This design was run with a modified .lib file in place of the original IHP SG13G2 PDK's. Gate delays, capacitances and power were changed (see the excerpt below), so these are not the results of the original IHP SG13G2. The PDK's .lef, .gds and wire RC files are unchanged.

<file path="config.mk">
export PLATFORM = ihp-sg13g2
export DESIGN_NAME = randomlogic_2
export DESIGN_NICKNAME = d
export VERILOG_FILES = /design/src/rtl/randomlogic_2.sv
export SDC_FILE = /design/constraint.sdc
export NUM_CORES = 1
export LEC_CHECK = 0
export BUFFER_PORTS_ARGS = -buffer_cell sg13g2_buf_2
export CORE_AREA = 18 18 81 84
export DETAILED_ROUTE_END_ITERATION = 8
export DIE_AREA = 0 0 99 102
export GPL_ROUTABILITY_DRIVEN = 0
export LIB_FILES = /design/modified/sg13g2_stdcell_typ_1p20V_25C.lib
export PLACE_DENSITY = 0.48
export SLEW_MARGIN = 20
export SYNTH_ARGS = -nofsm -noshare
export SYNTH_HDL_FRONTEND = slang
export SYNTH_SLANG_ARGS = --single-unit
</file>
<file path="constraint.sdc">
create_clock -name clk -period 1.4 [get_ports clk]
set_input_delay 0.35 -clock clk [delete_from_list [all_inputs] [get_ports clk]]
set_output_delay 0.35 -clock clk [all_outputs]
set_load 0.02 [all_outputs]
</file>
<file path="src/rtl/randomlogic_2.sv">
// randomlogic_2: registered three-way operand selector.
// Out is loaded each clock with A, B or C. Cond1 has the highest priority.
// B is taken when Cond2 is set and C is below THRESH. Otherwise C is taken.
// The B path is pre-qualified with !Cond1, so the late C < THRESH compare
// feeds the first and shortest decode level.
module randomlogic_2 #(
   parameter int WIDTH  = 8,
   parameter int THRESH = 8
) (
   input  logic             clk,
   input  logic             rst,
   input  logic [WIDTH-1:0] A,
   input  logic [WIDTH-1:0] B,
   input  logic [WIDTH-1:0] C,
   input  logic             Cond1,
   input  logic             Cond2,
   output logic [WIDTH-1:0] Out
);

   localparam logic [WIDTH-1:0] LP_THRESH = WIDTH'(THRESH);

   logic             w_cond_b;
   logic             w_c_lt;
   logic             w_sel_b;
   logic [WIDTH-1:0] w_next;
   logic [WIDTH-1:0] r_out;

   // Decode the select and pick the next operand; the B term is checked first because Cond1 is already folded out of it.
   always_comb begin
      w_cond_b = Cond2 & ~Cond1;
      w_c_lt   = (C < LP_THRESH);
      w_sel_b  = w_cond_b & w_c_lt;
      w_next   = C;
      if (w_sel_b) begin
         w_next = B;
      end else if (Cond1) begin
         w_next = A;
      end
   end

   // Output register: sync reset clears it, otherwise it captures the selected operand.
   always_ff @(posedge clk) begin
      if (rst) begin
         r_out <= '0;
      end else begin
         r_out <= w_next;
      end
   end

   assign Out = r_out;

endmodule

</file>
<file path="ihp-sg13g2_excerpts/config.mk">
# From ihp-sg13g2/config.mk (excerpt)
# A value set with ?= is a default, which the design's own settings replace.
export DONT_USE_CELLS += \
sg13g2_lgcp_1 \
sg13g2_sighold \
sg13g2_slgcp_1 \
sg13g2_dfrbp_2
export IO_PLACER_V ?= Metal2
export IO_PLACER_H ?= Metal3
export CORE_MARGIN ?= 17.5
export PLACE_DENSITY ?= 0.65
export MIN_ROUTING_LAYER    ?= Metal2
export MAX_ROUTING_LAYER    ?= Metal5
</file>
<file path="ihp-sg13g2_excerpts/tech.lef">
# From ihp-sg13g2/lef/sg13g2_tech.lef (excerpt)
LAYER Metal2
  TYPE ROUTING ;
  DIRECTION VERTICAL ;
  PITCH 0.48 ;
  WIDTH 0.20 ;
END Metal2
LAYER Metal3
  TYPE ROUTING ;
  DIRECTION HORIZONTAL ;
  PITCH 0.42 ;
  WIDTH 0.20 ;
END Metal3
LAYER Metal4
  TYPE ROUTING ;
  DIRECTION VERTICAL ;
  PITCH 0.48 ;
  WIDTH 0.20 ;
END Metal4
LAYER Metal5
  TYPE ROUTING ;
  DIRECTION HORIZONTAL ;
  PITCH 0.42 ;
  WIDTH 0.20 ;
END Metal5
# From ihp-sg13g2/lef/sg13g2_stdcell.lef (excerpt)
SITE CoreSite
  CLASS CORE ;
  SIZE 0.48 BY 3.78 ;
END CoreSite
</file>
<file path="ihp-sg13g2_excerpts/setRC.tcl">
# From ihp-sg13g2/setRC.tcl (excerpt)
# Resistance in kohm and capacitance in pF, per um of wire. Final timing uses extracted values instead.
set_layer_rc -layer Metal2 -resistance 2.53519E-03 -capacitance 1.69121E-04
set_layer_rc -layer Metal3 -resistance 1.54329E-03 -capacitance 1.82832E-04
set_layer_rc -layer Metal4 -resistance 6.31424E-04 -capacitance 1.66454E-04
set_layer_rc -layer Metal5 -resistance 6.84051E-04 -capacitance 8.57431E-05
set_wire_rc -signal -resistance 2.07259E-03 -capacitance 1.73072E-04
set_wire_rc -clock -resistance 2.48603E-03 -capacitance 1.44812E-04
</file>
<file path="ihp-sg13g2_excerpts/modified/cells.lib">
/* modified .lib (not the original values) */
/* Excerpt of the modified library that the flow read. It holds, for a selection of cell families,
   the type with the most instances after synthesis of the first run. It also covers part of the
   worst setup path after layout of the first run. Some of that path's arcs have their delay table,
   with only the index points near the path's slews and loads. Where several tables fit an arc's
   edges, the slowest sets its delay; tables that set no delay on this path are left out. Further
   tables are examples, with their first few index points only. Everything else is left out. */
/* /design/modified/sg13g2_stdcell_typ_1p20V_25C.lib (modified) */
library (sg13g2_stdcell_typ_1p20V_25C) {
  delay_model : table_lookup;
  capacitive_load_unit (1,pf);
  leakage_power_unit : "1pW";
  time_unit : "1ns";
  voltage_unit : "1V";
  nom_voltage : 1.2;
  power_lut_template (POWER_7x7ds1) {
    variable_1 : input_transition_time;
    variable_2 : total_output_net_capacitance;
  }
  lu_table_template (TIMING_DELAY_7x7ds1) {
    variable_1 : input_net_transition;
    variable_2 : total_output_net_capacitance;
  }
  power_lut_template (passive_POWER_7x1ds1) {
    variable_1 : input_transition_time;
  }
  cell (sg13g2_a221oi_1) {
    area : 14.5152;
    cell_leakage_power : 161.013;
    pin (Y) {
      direction : "output";
      function : "!((A1*A2)+(B1*B2)+C1)";
      max_capacitance : 0.3;
      timing () {
        related_pin : "A1";
        timing_sense : negative_unate;
        timing_type : combinational;
        when : "(A2 * B1 * !B2 * !C1)";
        cell_rise (TIMING_DELAY_7x7ds1) {
          index_1 ("0.0186, 0.0966, 0.174, 0.3294");
          index_2 ("0.001, 0.0234");
          values ( \
            "0.0619382, 0.178263", \
            "0.0783795, 0.195924", \
            "0.0897904, 0.209237", \
            "0.106174, 0.233132" \
          );
        }
      }
    }
    pin (A1) {
      direction : "input";
      capacitance : 0.00252157;
    }
    pin (A2) {
      direction : "input";
      capacitance : 0.0025521;
    }
    pin (B1) {
      direction : "input";
      capacitance : 0.00248585;
    }
    pin (B2) {
      direction : "input";
      capacitance : 0.0025675;
    }
    pin (C1) {
      direction : "input";
      capacitance : 0.00242752;
    }
  }
  cell (sg13g2_and2_1) {
    area : 9.072;
    cell_leakage_power : 105.96;
    pin (X) {
      direction : "output";
      function : "(A*B)";
      max_capacitance : 0.3;
      timing () {
        related_pin : "A";
        timing_sense : positive_unate;
        timing_type : combinational;
        cell_rise (TIMING_DELAY_7x7ds1) {
          index_1 ("0.0186, 0.0966");
          index_2 ("0.001, 0.0234, 0.039");
          values ( \
            "0.0596677, 0.121574, 0.160907", \
            "0.0886385, 0.151421, 0.190685" \
          );
        }
      }
    }
    pin (A) {
      direction : "input";
      capacitance : 0.00266969;
    }
    pin (B) {
      direction : "input";
      capacitance : 0.00266293;
    }
  }
  cell (sg13g2_buf_2) {
    area : 9.072;
    cell_leakage_power : 130.712;
    pin (X) {
      direction : "output";
      function : "A";
      max_capacitance : 0.6;
      timing () {
        related_pin : "A";
        timing_sense : positive_unate;
        timing_type : combinational;
        cell_fall (TIMING_DELAY_7x7ds1) {
          index_1 ("0.0186, 0.0966, 0.174");
          index_2 ("0.001, 0.0468");
          values ( \
            "0.0451753, 0.0907003", \
            "0.0720232, 0.11851", \
            "0.0896747, 0.137571" \
          );
        }
      }
    }
    pin (A) {
      direction : "input";
      capacitance : 0.00238353;
    }
  }
  cell (sg13g2_dfrbpq_1) {
    area : 48.9888;
    cell_leakage_power : 362.466;
    pin (Q) {
      direction : "output";
      function : "IQ";
      max_capacitance : 0.3;
      timing () {
        related_pin : "CLK";
        timing_sense : non_unate;
        timing_type : rising_edge;
        cell_rise (TIMING_DELAY_7x7ds1) {
          index_1 ("0.0186, 0.0966, 0.174");
          index_2 ("0.001, 0.0234");
          values ( \
            "0.142244, 0.201616", \
            "0.176434, 0.236329", \
            "0.199792, 0.259578" \
          );
        }
      }
    }
    pin (CLK) {
      direction : "input";
      capacitance : 0.0026312;
      internal_power () {
        rise_power (passive_POWER_7x1ds1) {
          index_1 ("0.0186, 0.0966, 0.174");
          values ( \
            "0.0117096, 0.0113001, 0.0113281" \
          );
        }
      }
    }
    pin (D) {
      direction : "input";
      capacitance : 0.00134864;
    }
    pin (RESET_B) {
      direction : "input";
      capacitance : 0.00483233;
    }
    ff (IQ,IQN) {
      clear : "RESET_B'";
      clocked_on : "CLK";
      next_state : "D";
    }
  }
  cell (sg13g2_inv_1) {
    area : 5.4432;
    cell_leakage_power : 73.7137;
    pin (Y) {
      direction : "output";
      function : "!(A)";
      max_capacitance : 0.3;
      timing () {
        related_pin : "A";
        timing_sense : negative_unate;
        timing_type : combinational;
        cell_rise (TIMING_DELAY_7x7ds1) {
          index_1 ("0.0186, 0.0966, 0.174");
          index_2 ("0.001, 0.0234, 0.039");
          values ( \
            "0.0115162, 0.0475423, 0.0717567", \
            "0.0223067, 0.0713322, 0.0965115", \
            "0.0276972, 0.0901768, 0.118293" \
          );
        }
      }
    }
    pin (A) {
      direction : "input";
      capacitance : 0.0029248;
    }
  }
  cell (sg13g2_mux2_1) {
    area : 18.144;
    cell_leakage_power : 172.437;
    pin (X) {
      direction : "output";
      function : "(!S*A0)+(S*A1)";
      max_capacitance : 0.3;
      timing () {
        related_pin : "A0";
        timing_sense : positive_unate;
        timing_type : combinational;
        cell_rise (TIMING_DELAY_7x7ds1) {
          index_1 ("0.0186, 0.0966, 0.174");
          index_2 ("0.001, 0.0234, 0.039");
          values ( \
            "0.0676534, 0.128128, 0.16614", \
            "0.0980647, 0.158824, 0.196918", \
            "0.118759, 0.180283, 0.2185" \
          );
        }
      }
    }
    pin (A0) {
      direction : "input";
      capacitance : 0.00258591;
    }
    pin (A1) {
      direction : "input";
      capacitance : 0.00268269;
    }
    pin (S) {
      direction : "input";
      capacitance : 0.00469679;
    }
  }
  cell (sg13g2_nand2b_1) {
    area : 9.072;
    cell_leakage_power : 81.0293;
    pin (Y) {
      direction : "output";
      function : "!(!A_N*B)";
      max_capacitance : 0.3;
      internal_power () {
        related_pin : "B";
        rise_power (POWER_7x7ds1) {
          index_1 ("0.0186, 0.0966, 0.174");
          index_2 ("0.001, 0.0234");
          values ( \
            "0.00187411, 0.00201457", \
            "0.0017414, 0.00189357", \
            "0.00186101, 0.00183822" \
          );
        }
      }
    }
    pin (A_N) {
      direction : "input";
      capacitance : 0.00233187;
    }
    pin (B) {
      direction : "input";
      capacitance : 0.00314638;
    }
  }
  cell (sg13g2_nand3_1) {
    area : 9.072;
    pin (Y) {
      direction : "output";
      function : "!(A*B*C)";
      max_capacitance : 0.3;
      timing () {
        related_pin : "C";
        timing_sense : negative_unate;
        timing_type : combinational;
        cell_fall (TIMING_DELAY_7x7ds1) {
          index_1 ("0.0966, 0.174");
          index_2 ("0.0234, 0.039, 0.0648");
          values ( \
            "0.138733, 0.196658, 0.2921", \
            "0.155113, 0.213802, 0.309456" \
          );
        }
      }
    }
    pin (A) {
      direction : "input";
      capacitance : 0.00299496;
    }
    pin (B) {
      direction : "input";
      capacitance : 0.00312987;
    }
    pin (C) {
      direction : "input";
      capacitance : 0.00309834;
    }
  }
  cell (sg13g2_nor4_1) {
    area : 10.8864;
    cell_leakage_power : 88.788;
    pin (Y) {
      direction : "output";
      function : "!(A+B+C+D)";
      max_capacitance : 0.3;
    }
    pin (A) {
      direction : "input";
      capacitance : 0.00307635;
    }
    pin (B) {
      direction : "input";
      capacitance : 0.00309309;
    }
    pin (C) {
      direction : "input";
      capacitance : 0.0030615;
    }
    pin (D) {
      direction : "input";
      capacitance : 0.00291757;
    }
  }
  cell (sg13g2_nor4_2) {
    area : 21.7728;
    pin (Y) {
      direction : "output";
      function : "!(A+B+C+D)";
      max_capacitance : 0.6;
      timing () {
        related_pin : "B";
        timing_sense : negative_unate;
        timing_type : combinational;
        cell_rise (TIMING_DELAY_7x7ds1) {
          index_1 ("0.0186, 0.0966, 0.174");
          index_2 ("0.001, 0.0468, 0.078");
          values ( \
            "0.0829936, 0.297343, 0.441264", \
            "0.102782, 0.318168, 0.462377", \
            "0.115662, 0.334731, 0.479244" \
          );
        }
      }
    }
    pin (A) {
      direction : "input";
      capacitance : 0.00593165;
    }
    pin (B) {
      direction : "input";
      capacitance : 0.00588867;
    }
    pin (C) {
      direction : "input";
      capacitance : 0.00584222;
    }
    pin (D) {
      direction : "input";
      capacitance : 0.00569999;
    }
  }
  cell (sg13g2_o21ai_1) {
    area : 9.072;
    cell_leakage_power : 116.509;
    pin (Y) {
      direction : "output";
      function : "!((A1+A2)*B1)";
      max_capacitance : 0.3;
      timing () {
        related_pin : "A1";
        timing_sense : negative_unate;
        timing_type : combinational;
        cell_rise (TIMING_DELAY_7x7ds1) {
          index_1 ("0.0186, 0.0966, 0.174");
          index_2 ("0.001, 0.0234");
          values ( \
            "0.0340892, 0.11405", \
            "0.0486276, 0.130576", \
            "0.0580808, 0.14472" \
          );
        }
      }
      internal_power () {
        related_pin : "B1";
        rise_power (POWER_7x7ds1) {
          index_1 ("0.0186, 0.0966, 0.174");
          index_2 ("0.001, 0.0234");
          values ( \
            "0.00179519, 0.00233957", \
            "0.00163261, 0.00208938", \
            "0.00178979, 0.00193604" \
          );
        }
      }
    }
    pin (A1) {
      direction : "input";
      capacitance : 0.00310183;
    }
    pin (A2) {
      direction : "input";
      capacitance : 0.00307335;
    }
    pin (B1) {
      direction : "input";
      capacitance : 0.00295286;
    }
  }
  cell (sg13g2_tiehi) {
    area : 7.2576;
    cell_leakage_power : 48.7755;
    pin (L_HI) {
      direction : "output";
      function : "1";
    }
  }
}
</file>
Results with the modified .lib:
Use of the excerpt's cells after synthesis of the first run.
Instances and area: nand2b_1 (number 10, area 90.7 um2); dfrbpq_1 (number 8, area 391.9 um2); o21ai_1 (number 7, area 63.5 um2); a221oi_1 (number 4, area 58.1 um2); mux2_1 (number 3, area 54.4 um2); nor4_1 (number 3, area 32.7 um2); inv_1 (number 2, area 10.9 um2); nor4_2 (number 1, area 21.8 um2); and2_1 (number 1, area 9.1 um2); buf_2 (number 1, area 9.1 um2); nand3_1 (number 1, area 9.1 um2); tiehi (number 1, area 7.3 um2); types not in the excerpt (5) (number 7, area 61.7 um2); all cells (number 49, area 820.1 um2).

Cell delays on the worst setup path of the routed design of the first run. Extracted parasitics: loads include the wires, and delays are computed at the effective capacitance, not at the whole load.

Path type: in2reg. Input arrival: 0.3500 ns.

Arcs: buf_2 (pins A to X, transitions fall to fall, input wire delay 0.0000 ns, slew at the input 0.0001 ns, load 0.0408 pF, arc delay 0.0777 ns, arrival at the output 0.4277 ns); nor4_2 (pins B to Y, transitions fall to rise, input wire delay 0.0005 ns, slew at the input 0.0550 ns, load 0.0085 pF, arc delay 0.1272 ns, arrival at the output 0.5554 ns); nand3_1 (pins C to Y, transitions rise to fall, input wire delay 0.0001 ns, slew at the input 0.1022 ns, load 0.0253 pF, arc delay 0.1468 ns, arrival at the output 0.7023 ns); a221oi_1 (pins A1 to Y, transitions fall to rise, input wire delay 0.0006 ns, slew at the input 0.1409 ns, load 0.0030 pF, arc delay 0.0956 ns, arrival at the output 0.7984 ns).

Arrival: 0.7985 ns. Data required time: 1.3902 ns. Slack: 0.5917 ns.

Results with the modified .lib:
==> reports/results.tsv, run 1 <==
stage	metric	value	unit
global_route	largest net degree at the start of global routing	9	
floorplanning	core area	4010	um2
setup_path	worst setup path start	Cond1	
finish	number of fillers in the final layout	286	
timing	fin crit share	57.73	%
placed_design	Placed Cells	91	
setup_path	delay-heaviest family, CP	simple AND/OR/NAND/NOR gates	
floorplanning	Row Count	17	
clock_tree	Post-CTS Resized	0	
status	status	completed	
setup_path	Critical-path top delay cell	nand3_1	
placed_design	PortBufs	35	
synth	Commonest cells post-synth	nand2b_1, dfrbpq_1, o21ai_1, a221oi_1	
synth	largest area contributor in the netlist	dfrbpq_1	
clock_tree	TritonCTS clock tree	done	
placed_design	Detail Placement HPWL	2.050	mm
detailed_routing	DRT iter0 DRCs	17	
worst_hold_path	Hold Crit Class	in -> reg	
detailed_routing	DR WL Metal3	1.107	mm
timing	Max Slew Vio Count	0	
setup_path	critical path launch point type	primary input	
clock_tree	Worst-path clk slew	30	ps
synth	most frequent cell after synthesis	nand2b_1	
synth	Post-Syn Area	820.1	um2
timing	relative slew slack	94.38	%
detailed_routing	drt pass-1 iters	4	
detailed_routing	Vias/cell	4.830	
synth	FF+latch count, synth	8	
timing	RSZ-0062 raised after global routing	false	
floorplanning	number of top-level pins	36	
synth	area share of the leading cell type in the synthesized netlist	47.79	%
setup_path	CP peak stage delay	150	ps
detailed_routing	Routed Metal2 length	1.179	mm
timing	Final min period	808.3	ps
power	power density cells	428.4	nW/um2
clock_tree	H-tree depth reported by CTS	1	
synth	synth top area cells	dfrbpq_1, nand2b_1, o21ai_1	
detailed_routing	Routed Wire Length	2.294	mm
floorplanning	initial core utilization	20.45	%
setup_path	critical path arrival	800	ps
power	worst vdd ir	0.5592	mV
clock_tree	# hold bufs at CTS	0	
detailed_routing	ANT nets after route	0	
floorplanning	die area	10100	um2
finish	final core utilization	30.27	%
clock_tree	CTS Buf Count	3	
global_route	first-pass GRT wire length	3.384	mm
placed_design	placed inst area	1187	um2
finish	Finished Layout Cells	94	
synth	yosys warns	1	
detailed_routing	WL Metal4	7	um
floorplanning	Die H	102	um
timing	final setup vio count	0	
setup_path	critical path cell sequence	buf_2 > nor4_2 > nand3_1 > a221oi_1	
finish	area delta synth->final	48.01	%
setup_path	kind of end point of the critical path	flop	
clock_tree	CTS sink cnt	8	
setup_path	maximum fanout along the worst path	8	
power	Tot Pwr	0.0005200	W
floorplanning	tap cells	0	
synth	Netlist cell types	17	
power	Leakage	147.3	nW
synth	Mapped Cells	49	
clock_tree	Clock Path Buffers	2	
synth	post-synthesis area per instance	16.74	um2
timing	slew at the pin with the worst max-slew slack	140.9	ps
floorplanning	die extent in x	99	um
finish	share of cells above drive strength 1	41.49	%
detailed_routing	DRC	0	
timing	Fin. Hold Viols	0	
global_route	vias in the first global route	509	
setup_path	critical path class	in -> reg	
finish	Post-Layout Inst Area	1214	um2
timing	setup TNS	0	ps
global_route	GRT overflow	0	
flow_run	max cap viols	0	
clock_tree	root buf cell	buf_2	
detailed_routing	Vias	454	
finish	max reg flops	8	
setup_path	CP bufs+invs	1	
detailed_routing	WL/cell	24.40	um
synth	post-synthesis sequential area ratio	47.79	%
global_route	Total GRT Usage	3.244	%
finish	nets@finish	124	
synth	Top FF cell, synth	dfrbpq_1	
global_route	initial antenna violation count	0	
timing	Max Freq	1.237	GHz
worst_hold_path	HP Start	rst	
setup_path	Req. time, crit path	1390	ps
clock_tree	# Post-CTS Setup Buffers	0	
finish	Ant. Diodes	0	
timing	max-fanout violation count	0	
cell type report:
| class | instances | area, um2 | area share, % |
|---|---|---|---|
| clock buffers | 3 | 27.22 | 2.242 |
| inverters | 2 | 10.89 | 0.8969 |
| multi-input cells | 36 | 393.7 | 32.44 |
| flip-flops and latches | 8 | 391.9 | 32.29 |
| tie cells | 8 | 58.06 | 4.783 |
| repair buffers | 37 | 332.0 | 27.35 |
cell usage in the layout, fill, tap and decap left out:
master / n
buf_2: 38
nand2b_1: 10
dfrbpq_1: 8
tiehi: 8
o21ai_1: 7
a221oi_1: 4
nor4_1: 3
mux2_1: 3
inv_1: 2
nor2_1: 2
nand4_1: 2
buf_1: 2
nor2b_1: 1
nor4_2: 1
nand3_1: 1
and2_1: 1
a21oi_1: 1
through the flow:
step           setup slack (ps)  hold slack (ps)
2_1_floorplan             636.3            418.6
5_1_grt                   533.0            341.6
3_5_place_dp              477.0            459.0
4_1_cts                   589.3            345.4
6_report                  591.7            346.4
3_3_place_gp              496.4            457.8
final timing paths:
check / endpoint / slack, ps / depth (start not counted)
worst max-delay path: Out[1] / 590 / 4
worst min-delay path: Out[3] / 350 / 2
per-layer routing:
metal,track usage [%],share of wire [%]
Metal5,0,0
Metal4,0,0.31
Metal3,5.425,48
Metal2,7.757,51
kinds of logic (layout without fill, tap and decap cells):
group                  Yosys count  count (layout)  synth area share, %
other                            1               8               0.8850
and+or+nand+nor                 21              21                25.44
DFF                              8               8                47.79
AOI/OAI and AO/OA               12              12                15.93
muxes                            3               3                6.637
buffers and inverters            4              42                3.319
where the power goes:
group,switching (W),total [W],internal [W]
clock network,0.0000424,0.0000886,0.0000461
logic,0.0000401,0.0000850,0.0000448
registers,0.00000209,0.000346,0.000344
(Power assumes the default switching activity.)
==> run 2, diff against run 1 <==
clock period = 0.8 ns   (was 1.4 ns; I/O delays follow)
Results with the modified .lib:
==> reports/results.tsv, run 2 (synthesis gave the netlist of run 1 again) <==
stage	metric	value	unit
detailed_routing	Routed Wire Length	2.284	mm
clock_tree	# hold bufs at CTS	0	
timing	fin worst setup slack	170.7	ps
setup_path	critical path class	in -> reg	
setup_path	maximum fanout along the worst path	8	
detailed_routing	DRT iter0 DRCs	25	
finish	share of cells above drive strength 1	39.80	%
detailed_routing	DRC	0	
global_route	vias in the first global route	553	
finish	max reg flops	8	
setup_path	Req. time, crit path	790	ps
setup_path	critical path launch point type	primary input	
detailed_routing	WL/cell	23.31	um
floorplanning	core area	4010	um2
power	clock power share	17.1	%
clock_tree	Clock Path Buffers	2	
worst_hold_path	Hold Crit Class	in -> reg	
power	Net Switching	0.0001498	W
clock_tree	Post-CTS Resized	0	
finish	commonest non-fill, non-tap cell in the layout	buf_2	
timing	Final min period	629.3	ps
timing	final setup vio count	0	
global_route	largest net degree at the start of global routing	9	
global_route	first-pass GRT wire length	3.470	mm
clock_tree	H-tree depth reported by CTS	1	
timing	slew at the pin with the worst max-slew slack	122.6	ps
floorplanning	number of top-level pins	36	
detailed_routing	Vias/cell	4.786	
floorplanning	tap cells	0	
clock_tree	# Post-CTS Setup Buffers	0	
global_route	Total GRT Usage	3.191	%
placed_design	Place WS	43.73	ps
floorplanning	initial core utilization	20.45	%
setup_path	Critical-path top delay cell	buf_1	
power	Seq pwr share	66.3	%
finish	most frequent cells in the layout	buf_2, nand2b_1, dfrbpq_1, tiehi, o21ai_1	
finish	number of fillers in the final layout	290	
setup_path	Top cell by count, worst path	buf_1	
setup_path	CP peak stage delay	140	ps
clock_tree	CTS sink cnt	8	
setup_path	worst setup path start	Cond1	
power	Comb pwr share	16.6	%
placed_design	PortBufs	35	
setup_path	critical path arrival	620	ps
detailed_routing	ANT nets after route	0	
timing	Fin. Hold Viols	0	
timing	RSZ-0062 raised after global routing	false	
timing	setup TNS	0	ps
flow_run	max cap viols	0	
finish	Ant. Diodes	0	
clock_tree	root buf cell	buf_2	
power	switching share of power	16.39	%
power	worst vdd ir	3.724	mV
worst_hold_path	HP Start	B[6]	
floorplanning	die area	10100	um2
power	Internal	0.0007639	W
global_route	initial antenna violation count	0	
floorplanning	Die H	102	um
finish	nets@finish	128	
placed_design	Detail Placement HPWL	2.040	mm
global_route	GRT overflow	0	
timing	Max Slew Vio Count	0	
finish	area delta synth->final	51.55	%
clock_tree	Worst-path clk slew	30	ps
detailed_routing	drt pass-1 iters	2	
setup_path	kind of end point of the critical path	flop	
clock_tree	TritonCTS clock tree	done	
placed_design	placed inst area	1216	um2
timing	max-fanout violation count	0	
timing	Max Freq	1.589	GHz
status	status	completed	
timing	fin crit share	78.67	%
floorplanning	die extent in x	99	um
detailed_routing	Vias	469	
timing	relative slew slack	95.11	%
power	Leakage	146.0	nW
finish	Post-Layout Inst Area	1243	um2
clock_tree	CTS Buf Count	3	
floorplanning	Row Count	17	
power	power density cells	735.3	nW/um2
setup_path	critical path cell sequence	buf_2 > buf_1 > buf_1 > o21ai_1 > a221oi_1	
[run 2: changes by cell type in the layout (fill, tap and decap cells not counted)]
cell / previous run / this run
buf_1: 2 / 6
[run 2: power by group through the flow]
stage               clock, W  combinational, W  sequential [W]
floorplan                  0         0.0000486        0.000627
global placement           0          0.000155        0.000611
detailed placement         0          0.000154        0.000610
CTS                 0.000161          0.000155        0.000605
global route        0.000181          0.000169        0.000606
finish              0.000156          0.000152        0.000606
[run 2: critical path, delay by kind of cell]
family | cells | cell delay [ps]
compound gates | 2 | 140
buf+inv | 3 | 280
[run 2: layout make-up]
type                            instances  area, um2  area share [%]
Multi-Input combinational cell         36      393.7           31.68
Sequential cell                         8      391.9           31.53
Timing Repair Buffer                   41      361.1           29.05
Tie cell                                8      58.06           4.672
Clock buffer                            3      27.22           2.190
Inverter                                2      10.89          0.8759
[run 2: layer usage]
metal | global-route usage (%) | up-vias | wire length, um
Metal5 | 0 | - | 0
Metal4 | 0 | 0 | 0
Metal3 | 5.871 | 0 | 1164
Metal2 | 6.958 | 192 | 1120
Metal1 | - | 277 | -
[run 2: per-stage QoR]
| stage | util [%] | power [W] | instances | hold slack, ps |
|---|---|---|---|---|
| floorplan | - | 0.0006754 | 56 | 268.6 |
| global placement | 30.32 | 0.0007655 | 95 | 318.0 |
| detailed placement | 30.32 | 0.0007647 | 95 | 318.8 |
| CTS | 31.00 | 0.0009207 | 98 | 206.3 |
| global route | 31.00 | 0.0009551 | 98 | 202.2 |
| finish | 31.00 | 0.0009138 | 98 | 206.9 |
[run 2: path summary, 6_finish.rpt]
| path | depth (start not counted) | to | slack (ps) |
|---|---|---|---|
| max | 5 | Out[1] | 170 |
| min | 3 | Out[6] | 210 |
